===== config.mk =====
export PLATFORM = asap7
export DESIGN_NAME = auth_rx
export DESIGN_NICKNAME = d
export VERILOG_FILES = /design/src/rtl/auth_rx.sv
export SDC_FILE = /design/constraint.sdc
export NUM_CORES = 1
export LEC_CHECK = 0
export ABC_AREA = 1
export BUFFER_PORTS_ARGS = -buffer_cell BUFx2_ASAP7_75t_R
export CAP_MARGIN = 0
export CORE_MARGIN = 2
export CORE_UTILIZATION = 50
export CORNER = TC
export CTS_CLUSTER_DIAMETER = 50
export DETAILED_ROUTE_END_ITERATION = 12
export GPL_ROUTABILITY_DRIVEN = 0
export PLACE_DENSITY_LB_ADDON = 0.25
export SKIP_CTS_REPAIR_TIMING = 1
export SYNTH_ARGS = -nofsm -noshare
export SYNTH_HDL_FRONTEND = slang
export SYNTH_SLANG_ARGS = --single-unit

===== constraint.sdc =====
# times in ps, capacitances in fF
create_clock -name clk -period 430 [get_ports clk]
set_clock_uncertainty 5 [all_clocks]
set_input_delay 64.5 -clock clk [delete_from_list [all_inputs] [get_ports clk]]
set_output_delay 64.5 -clock clk [all_outputs]
set_load 0.5 [all_outputs]

===== src/rtl/auth_rx.sv =====
// UART 8N1 receiver feeding a "G"/"S" authorization handshake that gates platform power.
// The receiver samples each bit at mid-bit, timed from the synchronized falling edge of the start bit.
module auth_rx #(
  parameter int unsigned BAUD_CNT = 2604
) (
  input  logic       clk,
  input  logic       rst,
  input  logic       RX,
  input  logic       rider_off,
  output logic [7:0] rx_data,
  output logic       rdy,
  output logic       frm_err,
  output logic       pwr_up
);

  localparam int unsigned CNT_W  = 12;
  localparam int unsigned BIT_W  = 4;
  localparam int unsigned BYTE_W = 8;

  // Both loads are one less than the wait length, because the count includes the zero cycle.
  localparam logic [CNT_W-1:0]  FULL_LOAD = CNT_W'(BAUD_CNT - 1);
  localparam logic [CNT_W-1:0]  HALF_LOAD = CNT_W'(BAUD_CNT / 2 - 1);
  localparam logic [BIT_W-1:0]  LAST_BIT  = BIT_W'(BYTE_W - 1);
  localparam logic [BYTE_W-1:0] CHAR_G    = 8'h47;
  localparam logic [BYTE_W-1:0] CHAR_S    = 8'h53;

  typedef enum logic [1:0] {
    RX_IDLE,
    RX_START,
    RX_DATA,
    RX_STOP
  } rx_state_t;

  typedef enum logic [1:0] {
    AUTH_OFF,
    AUTH_PWR1,
    AUTH_PWR2
  } auth_state_t;

  logic              rx_meta;
  logic              rx_sync;
  logic              armed;
  logic [CNT_W-1:0]  baud_cnt;
  logic [BIT_W-1:0]  bit_cnt;
  logic [BYTE_W-1:0] shift_reg;
  logic              baud_done;
  rx_state_t         rx_state;
  auth_state_t       auth_state;

  assign baud_done = (baud_cnt == '0);

  // Two-flop synchronizer; idles high so reset does not look like a start bit.
  always_ff @(posedge clk) begin
    if (rst) begin
      rx_meta <= 1'b1;
      rx_sync <= 1'b1;
    end else begin
      rx_meta <= RX;
      rx_sync <= rx_meta;
    end
  end

  // Receiver FSM. A start is accepted only after the line has been seen high while in IDLE.
  always_ff @(posedge clk) begin
    if (rst) begin
      rx_state  <= RX_IDLE;
      armed     <= 1'b0;
      baud_cnt  <= '0;
      bit_cnt   <= '0;
      shift_reg <= '0;
      rx_data   <= '0;
      rdy       <= 1'b0;
      frm_err   <= 1'b0;
    end else begin
      rdy     <= 1'b0;
      frm_err <= 1'b0;
      case (rx_state)
        RX_IDLE: begin
          armed <= rx_sync;
          if (armed && !rx_sync) begin
            rx_state <= RX_START;
            baud_cnt <= HALF_LOAD;
            armed    <= 1'b0;
          end
        end
        RX_START: begin
          if (baud_done) begin
            if (!rx_sync) begin
              rx_state <= RX_DATA;
              baud_cnt <= FULL_LOAD;
              bit_cnt  <= '0;
            end else begin
              rx_state <= RX_IDLE;
            end
          end else begin
            baud_cnt <= baud_cnt - CNT_W'(1);
          end
        end
        RX_DATA: begin
          if (baud_done) begin
            shift_reg <= {rx_sync, shift_reg[BYTE_W-1:1]};
            baud_cnt  <= FULL_LOAD;
            bit_cnt   <= bit_cnt + BIT_W'(1);
            if (bit_cnt == LAST_BIT) begin
              rx_state <= RX_STOP;
            end
          end else begin
            baud_cnt <= baud_cnt - CNT_W'(1);
          end
        end
        RX_STOP: begin
          if (baud_done) begin
            if (rx_sync) begin
              rx_data <= shift_reg;
              rdy     <= 1'b1;
            end else begin
              frm_err <= 1'b1;
            end
            rx_state <= RX_IDLE;
            baud_cnt <= '0;
            bit_cnt  <= '0;
          end else begin
            baud_cnt <= baud_cnt - CNT_W'(1);
          end
        end
        default: begin
          rx_state <= RX_IDLE;
          baud_cnt <= '0;
          bit_cnt  <= '0;
        end
      endcase
    end
  end

  // Authorization FSM. pwr_up is updated on the same edge as the state, one cycle after rdy.
  always_ff @(posedge clk) begin
    if (rst) begin
      auth_state <= AUTH_OFF;
      pwr_up     <= 1'b0;
    end else begin
      case (auth_state)
        AUTH_OFF: begin
          if (rdy && rx_data == CHAR_G) begin
            auth_state <= AUTH_PWR1;
            pwr_up     <= 1'b1;
          end
        end
        AUTH_PWR1: begin
          if (rdy && rx_data == CHAR_S) begin
            if (rider_off) begin
              auth_state <= AUTH_OFF;
              pwr_up     <= 1'b0;
            end else begin
              auth_state <= AUTH_PWR2;
              pwr_up     <= 1'b1;
            end
          end
        end
        AUTH_PWR2: begin
          // A fresh 'G' takes priority over the rider leaving.
          if (rdy && rx_data == CHAR_G) begin
            auth_state <= AUTH_PWR1;
            pwr_up     <= 1'b1;
          end else if (rider_off) begin
            auth_state <= AUTH_OFF;
            pwr_up     <= 1'b0;
          end
        end
        default: begin
          auth_state <= AUTH_OFF;
          pwr_up     <= 1'b0;
        end
      endcase
    end
  end

endmodule


==> results of run 1 <==
[final timing paths]
path	start	to	slack (ps)	cells after the start
worst max-delay path	rx_sync	baud_cnt[8]	96	6
worst min register to register	rx_meta	rx_sync	40	1
worst max register to register	rx_sync	baud_cnt[8]	96	6
worst min-delay path	RX	rx_meta	17	2
[cells in the mapped netlist, types with 4 or more instances]
| cell type | instances |
|---|---|
| OA21x2 | 17 |
| OAI21x1 | 8 |
| BUFx2 | 7 |
| AO21x1 | 18 |
| NAND2x2 | 4 |
| INVx1 | 31 |
| DFFHQNx1 | 42 |
| OR4x1 | 8 |
| OR2x2 | 7 |
| AND2x2 | 7 |
| NAND2x1 | 23 |
| NAND3x1 | 12 |
| NOR2x1 | 40 |
| NOR2x2 | 4 |
| AOI21x1 | 31 |
| XOR2x2 | 5 |
| AND3x1 | 8 |
[power by group through the flow]
stage,sequential (mW),combinational [mW],clock [mW]
2_1_floorplan,0.165,0.306,0
3_3_place_gp,0.172,0.315,0
3_5_place_dp,0.172,0.315,0
4_1_cts,0.166,0.316,0.0665
5_1_grt,0.168,0.331,0.0699
6_report,0.166,0.316,0.0661
[worst reg2reg max path: stages (launching register included)]
cell and delay, ps:
DFFHQNx1 90, INVx1 67, AND3x1 46, INVx1 18, OAI21x1 50, AOI211x1 29, NOR2x1 16
[kinds of logic after synthesis]
family          Yosys count  share of synthesized area
xor+xnor                  7                     0.0312
flops                    42                      0.340
compound gates           76                      0.228
buf+inv                  44                     0.0680
simple gates            117                      0.333
[routing by layer]
layer | track usage | vias up | part of all wire
M1 | - | 956 | -
M2 | 0.109 | 1194 | 0.43
M3 | 0.0903 | 69 | 0.49
M4 | 0.0148 | 13 | 0.059
M5 | 0.0117 | 0 | 0.025
M6 | 0 | 0 | 0
M7 | 0 | - | 0
[per-stage QoR]
step | power (mW) | instance area, um2 | worst slack [ps]
6_report | 0.548 | 38.8 | 95.7
5_1_grt | 0.569 | 38.8 | 76.3
3_5_place_dp | 0.488 | 38.0 | 102
3_3_place_gp | 0.487 | 38.0 | 103
4_1_cts | 0.549 | 38.8 | 96.3
2_1_floorplan | 0.471 | 36.0 | 160
[layout make-up]
cell class,instances,area share
Multi-Input combinational cell,200,0.550
Sequential cell,42,0.316
Tap cell,60,0.0451
Inverter,34,0.0403
Timing Repair Buffer,15,0.0286
Clock buffer,6,0.0147
Clock inverter,2,0.00489
==> results.tsv, run 1 <==
stage	metric	value	unit
setup_path	max_stage_delay	90	ps
timing	whs	17.5	ps
synthesis	synth-main-ff-cell	DFFHQNx1	
detailed_routing	antenna_left	0	
synthesis	yosysSeqAreaShare	0.340	
floorplan	start_util	0.528	
layout	layout.cells.most_common_list	DFFHQNx1 (42), NOR2x1 (40), INVx1 (31), AOI21x1 (31), NAND2x1 (23)	
clocking	cts_made_buffers	5	
setup_path	crit_required	467	ps
timing	tightest_slew	124	ps
pwr	ir_worst_vdd	5590	uV
synthesis	syn_nets	290	
synthesis	ys_seq_elements	42	
timing	setup_violations	0	
floorplan	fp.dieW	12.5	um
pwr	p_per_area	14200	nW/um2
setup_path	critPathSlowestCell	DFFHQNx1	
layout	syn2layout_area_growth	7.57	%
synthesis	synthArstFlopShare	0	
detailed_routing	dr_wl_m4	33	um
pwr	p_leak	33.2	nW
detailed_routing	vias	2232	
detailed_routing	drc	0	
floorplan	die_y	12.5	um
place	dpl.hpwl	425	um
detailed_routing	routed_wl	557	um
floorplan	floorplan.rows	30	
timing	hold_viol_final	0	
grt	track_usage	0.0468	
timing	post-route-period-util	0.778	
synthesis	synth_area_per_cell	0.126	um2
synthesis	synth_area_leader_cell	DFFHQNx1	
layout	largest_reg_flops	12	
floorplan	core_area	68.2	um2
detailed_routing	detail_route.wl_per_cell	1.55	um
pwr	p_int	0.274	mW
layout	post-route-util	0.568	
status	outcome	completed	
pwr	swShare	0.501	
grt	grt_pass1_wl	957	um
synthesis	synth_warnings	1	
synthesis	synth.area.top_cells	DFFHQNx1 (34%), AOI21x1 (10%), NOR2x1 (9.7%), NAND2x1 (5.6%), NAND3x1 (5.3%)	
setup_path	cp-end-kind	flop	
pwr	p_seq_frac	0.303	
layout	fillCellCount	368	
grt	grt_max_degree	28	
setup_path	path_buf_inv	2	
place	dp_cells	351	
detailed_routing	wl_m3	271	um
clocking	clock_path_buffers	2	
layout	nets	302	
setup_path	crit_top_cell	INVx1	
layout	regArea	12.2	um2
clocking	cts_tree	done	
hold_path	hold_class	primary input to flop	
setup_path	critPathArrivalTime	372	ps
clocking	clockRootBuffer	BUFx2	
setup_path	critPathLaunchType	flop	
setup_path	worstPathMaxFanout	13	
detailed_routing	viasPerCell	6.22	
setup_path	critPathKind	flop to flop	
layout	multi_input_area	21.3	um2
timing	tns	0	ps
setup_path	path_delay_family	flip-flops	
pwr	combPwrFrac	0.576	
synthesis	synth_cells	286	
clocking	clk_pin_slew	44	ps
pwr	switchingPower	0.275	mW
layout	antennaDiodeCount	0	
setup_path	crit_chain	INVx1, AND3x1, INVx1, OAI21x1, AOI211x1, NOR2x1	
grt	grt_overflow	0	
timing	period_needed	334	ps
pwr	pwr-share-clk	0.120	
clocking	cts.sinks	42	
detailed_routing	m2_length	237	um
floorplan	dieArea	156	um2
timing	fmax	2990	MHz
grt	grt_pass1_vias	2087	
floorplan	pin_count	15	
detailed_routing	dr.pass1.iters	2	
detailed_routing	drtIter0Drc	65	
layout	final_common_cell	DFFHQNx1	
flow_run	cap_violations	0	
synthesis	ys_types	27	
layout	drive_gt1_frac	0.244	
clocking	htreeDepth	2	
synthesis	synth_top_area_frac	0.340	
clocking	clk_latency	57	ps
timing	rsz0062_at_grt	false	
place	port_buffers	14	
timing	drv_slew	0	
timing	relSlewSlack	0.613	
layout	fin_cells	359	
synthesis	syn-cell-area	36.0	um2
(Power assumes the default switching activity.)
==> inputs of run 2 (changes only) <==
- clock period: 430 -> 320 ps (I/O delays scaled with it)
==> results.tsv, run 2 (synthesis results as in run 1) <==
stage	metric	value	unit	change
status	outcome	completed		unchanged
setup_path	reg2reg_from	baud_cnt[9]		was rx_sync
timing	fmax	3390	MHz	was 2990 MHz
clocking	clockRootBuffer	BUFx2		unchanged
hold_path	hp-start	rider_off		was RX
hold_path	whs_path_depth	4		was 2
floorplan	fp.dieW	12.5	um	unchanged
clocking	cts_tree	done		unchanged
setup_path	critPathArrivalTime	346	ps	was 372 ps
floorplan	core_area	68.2	um2	unchanged
detailed_routing	detail_route.wl_per_cell	1.57	um	was 1.55 um
setup_path	crit_required	372	ps	was 467 ps
timing	rsz0062_at_grt	false		unchanged
clocking	clk_latency	56	ps	was 57 ps
detailed_routing	drc	0		unchanged
detailed_routing	vias	2276		was 2232
floorplan	floorplan.rows	30		unchanged
grt	grt_max_degree	28		unchanged
setup_path	r2r_end	shift_reg[6]		was baud_cnt[8]
layout	fin_cells	367		was 359
timing	hold_viol_final	0		unchanged
grt	grt_overflow	0		unchanged
place	dpl.hpwl	430	um	was 425 um
timing	period_needed	295	ps	was 334 ps
setup_path	regToRegSetupSlack	25	ps	was 96 ps
clocking	cts.sinks	42		unchanged
setup_path	cp-end-kind	flop		unchanged
timing	relSlewSlack	0.613		about the same
grt	track_usage	0.0485		was 0.0468
flow_run	cap_violations	0		unchanged
hold_path	hold_class	primary input to flop		unchanged
grt	grt_pass1_vias	2121		was 2087
floorplan	start_util	0.528		unchanged
pwr	ir_worst_vdd	7050	uV	was 5590 uV
detailed_routing	viasPerCell	6.20		was 6.22
layout	multi_input_area	21.3	um2	unchanged
setup_path	critPathLaunchType	flop		unchanged
setup_path	worstPathMaxFanout	9		was 13
layout	final_common_cell	DFFHQNx1		unchanged
timing	setup_violations	0		unchanged
detailed_routing	dr.pass1.iters	2		unchanged
timing	tns	0	ps	unchanged
clocking	clock_path_buffers	2		unchanged
layout	antennaDiodeCount	0		unchanged
layout	largest_reg_flops	12		unchanged
layout	regArea	12.2	um2	unchanged
floorplan	dieArea	156	um2	unchanged
layout	nets	310		was 302
hold_path	min_to	auth_state[1]		was rx_meta
layout	fillCellCount	386		was 368
layout	drive_gt1_frac	0.264		was 0.244
floorplan	pin_count	15		unchanged
timing	drv_slew	0		unchanged
pwr	p_leak	34.4	nW	was 33.2 nW
layout	syn2layout_area_growth	9.43	%	was 7.57%
place	dp_cells	358		was 351
pwr	p_per_area	19200	nW/um2	was 14200 nW/um2
grt	grt_pass1_wl	998	um	was 957 um
clocking	clk_pin_slew	41	ps	was 44 ps
detailed_routing	drtIter0Drc	93		was 65
detailed_routing	antenna_left	0		unchanged
clocking	cts_made_buffers	5		unchanged
detailed_routing	routed_wl	575	um	was 557 um
setup_path	r2r_cells	7		was 6
clocking	htreeDepth	2		unchanged
setup_path	critPathKind	flop to flop		unchanged
layout	layout.cells.most_common_list	DFFHQNx1 (42), NOR2x1 (40), INVx1 (31), AOI21x1 (31), NAND2x1 (23)		unchanged
place	port_buffers	14		unchanged
timing	tightest_slew	124	ps	about the same
floorplan	die_y	12.5	um	unchanged
timing	post-route-period-util	0.921		was 0.778
[run 2: cell types whose count changed in the layout (fill, tap and decap cells not counted)]
cell / change
INVx6: -1
BUFx2: +2
INVx3: -1
BUFx3: +7
INVx5: +1
[run 2: per-layer routing]
layer / up-vias / GRT usage / wire [um]
M4: 16 / 0.0148 / 30
M5: 0 / 0.0125 / 16
M7: - / 0 / 0
M1: 972 / - / -
M3: 58 / 0.0909 / 267
M6: 0 / 0 / 0
M2: 1230 / 0.117 / 260
[run 2: through the flow]
stage | util | power, mW | hold slack, ps | setup slack (ps) | area (um2)
after floorplan | - | 0.633 | 40.7 | 50.2 | 36.0
after global placement | 0.566 | 0.673 | 41.0 | 31.7 | 38.6
after detailed placement | 0.566 | 0.675 | 43.0 | 31.9 | 38.6
after CTS | 0.577 | 0.760 | 0.566 | 26.4 | 39.4
after global routing | 0.578 | 0.784 | 7.17 | 14.7 | 39.4
final | 0.578 | 0.756 | 9.35 | 25.3 | 39.4
[run 2: worst max-delay path by stage]
stage | startpoint | to
after floorplan | baud_cnt[8] | baud_cnt[8]
after detailed placement | baud_cnt[9] | shift_reg[6]
final | baud_cnt[9] | shift_reg[6]
after global routing | baud_cnt[1] | baud_cnt[11]
after global placement | baud_cnt[9] | baud_cnt[8]
after CTS | baud_cnt[1] | baud_cnt[7]
[run 2: where the power goes]
group | internal [mW] | switching, mW
sequential | 0.191 | 0.0251
clock | 0.0341 | 0.0530
combinational | 0.160 | 0.293
total | 0.385 | 0.372
[run 2: critical path, stage by stage, from the launching register on]
cell and delay, ps:
DFFHQNx1 75, NAND2x2 23, NOR2x1 34, NAND3x2 44, NOR2x2 39, INVx3 29
NOR2x1 16, OA21x2 25
[run 2: area by class of cell]
cell class              count  share of cell area
clock inverters             1             0.00259
well taps                  60              0.0444
repair buffers             23              0.0455
clock buffers               7              0.0163
flip-flops and latches     42               0.311
multi-input cells         200               0.541
inverters                  34              0.0396
==> inputs of run 3 (changes only) <==
- CELL_PAD_IN_SITES_DETAIL_PLACEMENT: not set -> 1
- CELL_PAD_IN_SITES_GLOBAL_PLACEMENT: not set -> 1
- CORE_UTILIZATION: 50 -> 49
- HOLD_SLACK_MARGIN: not set -> 5.0
- clock period: 320 -> 290 ps (I/O delays scaled with it)
==> results.tsv, run 3 (synthesis results as in run 1) <==
stage	metric	value	unit	change
status	outcome	completed		unchanged
layout	post-route-util	0.581		was 0.578
clocking	clk_latency	57	ps	was 56 ps
clocking	clk_pin_slew	40	ps	was 41 ps
pwr	p_total	0.906	mW	was 0.756 mW
setup_path	critPathArrivalTime	326	ps	was 346 ps
layout	nets	325		was 310
floorplan	pin_count	15		unchanged
timing	setup_violations	0		unchanged
floorplan	dieArea	158	um2	was 156 um2
setup_path	crit_path_start	baud_cnt[8]		was baud_cnt[9]
floorplan	fp.dieW	12.6	um	was 12.5 um
pwr	ir_worst_vdd	6210	uV	was 7050 uV
grt	grt_overflow	0		unchanged
timing	period_needed	284	ps	was 295 ps
detailed_routing	detail_route.wl_per_cell	1.73	um	was 1.57 um
setup_path	cp-end-kind	flop		unchanged
place	place_area	39.4	um2	was 38.6 um2
timing	relSlewSlack	0.600		was 0.613
detailed_routing	viasPerCell	6.30		was 6.20
detailed_routing	m2_length	284	um	was 260 um
timing	hold_viol_final	0		unchanged
timing	fmax	3520	MHz	was 3390 MHz
hold_path	hp-start	rider_off		unchanged
detailed_routing	dr.pass1.iters	2		unchanged
setup_path	reg2reg_from	baud_cnt[8]		was baud_cnt[9]
grt	grt_pass1_wl	1060	um	was 998 um
place	dpl.hpwl	490	um	was 430 um
place	port_buffers	14		unchanged
floorplan	die_y	12.6	um	was 12.5 um
layout	final_common_cell	DFFHQNx1		unchanged
setup_path	r2r_cells	7		unchanged
grt	grt_pass1_vias	2245		was 2121
grt	track_usage	0.0498		was 0.0485
hold_path	hold_class	primary input to flop		unchanged
detailed_routing	antenna_left	0		unchanged
timing	drv_slew	0		unchanged
layout	drive_gt1_frac	0.301		was 0.264
layout	antennaDiodeCount	0		unchanged
clocking	cts.sinks	42		unchanged
setup_path	worstPathMaxFanout	7		was 9
detailed_routing	wl_m3	346	um	was 267 um
layout	largest_reg_flops	12		unchanged
pwr	p_leak	37.9	nW	was 34.4 nW
timing	tightest_slew	128	ps	was 124 ps
clocking	cts_made_buffers	5		unchanged
clocking	cts_tree	done		unchanged
grt	grt_max_degree	28		unchanged
detailed_routing	routed_wl	664	um	was 575 um
detailed_routing	dr_wl_m4	25	um	was 30 um
floorplan	core_area	71.0	um2	was 68.2 um2
floorplan	start_util	0.508		was 0.528
pwr	p_per_area	22000	nW/um2	was 19200 nW/um2
setup_path	critPathLaunchType	flop		unchanged
clocking	clock_path_buffers	2		unchanged
floorplan	floorplan.rows	31		was 30
clocking	clockRootBuffer	BUFx2		unchanged
clocking	htreeDepth	2		unchanged
hold_path	whs_path_depth	4		unchanged
setup_path	crit_required	332	ps	was 372 ps
setup_path	critPathKind	flop to flop		unchanged
detailed_routing	vias	2419		was 2276
layout	final_area	41.2	um2	was 39.4 um2
timing	post-route-period-util	0.980		was 0.921
layout	layout.cells.most_common_list	DFFHQNx1 (42), NOR2x1 (39), INVx1 (31), AOI21x1 (31), NAND2x1 (23)		was DFFHQNx1 (42), NOR2x1 (40), INVx1 (31), AOI21x1 (31), NAND2x1 (23)
layout	syn2layout_area_growth	14.4	%	was 9.43%
detailed_routing	drtIter0Drc	72		was 93
detailed_routing	drc	0		unchanged
flow_run	cap_violations	0		unchanged
detailed_routing	highest_layer	M5		unchanged
[run 3: layer usage]
| layer | global-route usage | up-vias |
|---|---|---|
| M1 | - | 1003 |
| M2 | 0.112 | 1342 |
| M3 | 0.104 | 59 |
| M4 | 0.0123 | 15 |
| M5 | 0.0103 | 0 |
| M6 | 0 | 0 |
| M7 | 0 | - |
[run 3: worst paths after layout]
| kind | to | slack, ps |
|---|---|---|
| worst max-delay path | shift_reg[6] | 6 |
| worst min-delay path | auth_state[1] | 7 |
| worst max register to register | shift_reg[6] | 6 |
| worst min register to register | rx_sync | 32 |
[run 3: layout make-up]
class                           count  area, um2
Multi-Input combinational cell    200       21.4
Sequential cell                    42       12.2
Inverter                           34       1.56
Tap cell                           62       1.81
Clock inverter                      1     0.0729
Timing Repair Buffer               38       3.28
Clock buffer                        7      0.875
Fill cell                         543       29.7
[run 3: stage by stage]
| step | setup TNS (ps) | hold slack, ps | std cells | worst slack (ps) |
|---|---|---|---|---|
| after CTS | 0 | -1.78 | 376 | 1.95 |
| after global placement | 0 | 40.9 | 368 | 12.0 |
| final | 0 | 6.69 | 384 | 5.86 |
| after detailed placement | 0 | 41.3 | 368 | 6.37 |
| after global routing | -12.0 | 5.73 | 384 | -3.41 |
| after floorplan | 0 | 40.7 | 286 | 20.2 |
[run 3: worst max-delay path, cell delays in order, from the launching register on]
cell      delay [ps]
DFFHQNx1          69
NAND2x2           24
NOR2x1            35
NAND3x2           47
NOR2x2            32
BUFx3             28
NOR2x1            10
OA21x2            22
[run 3: power by group]
| group | internal [mW] | total, mW | switching, mW | leakage, nW |
|---|---|---|---|---|
| clock | 0.0565 | 0.116 | 0.0598 | 1.20 |
| combinational | 0.210 | 0.558 | 0.347 | 27.5 |
| sequential | 0.210 | 0.233 | 0.0224 | 9.24 |
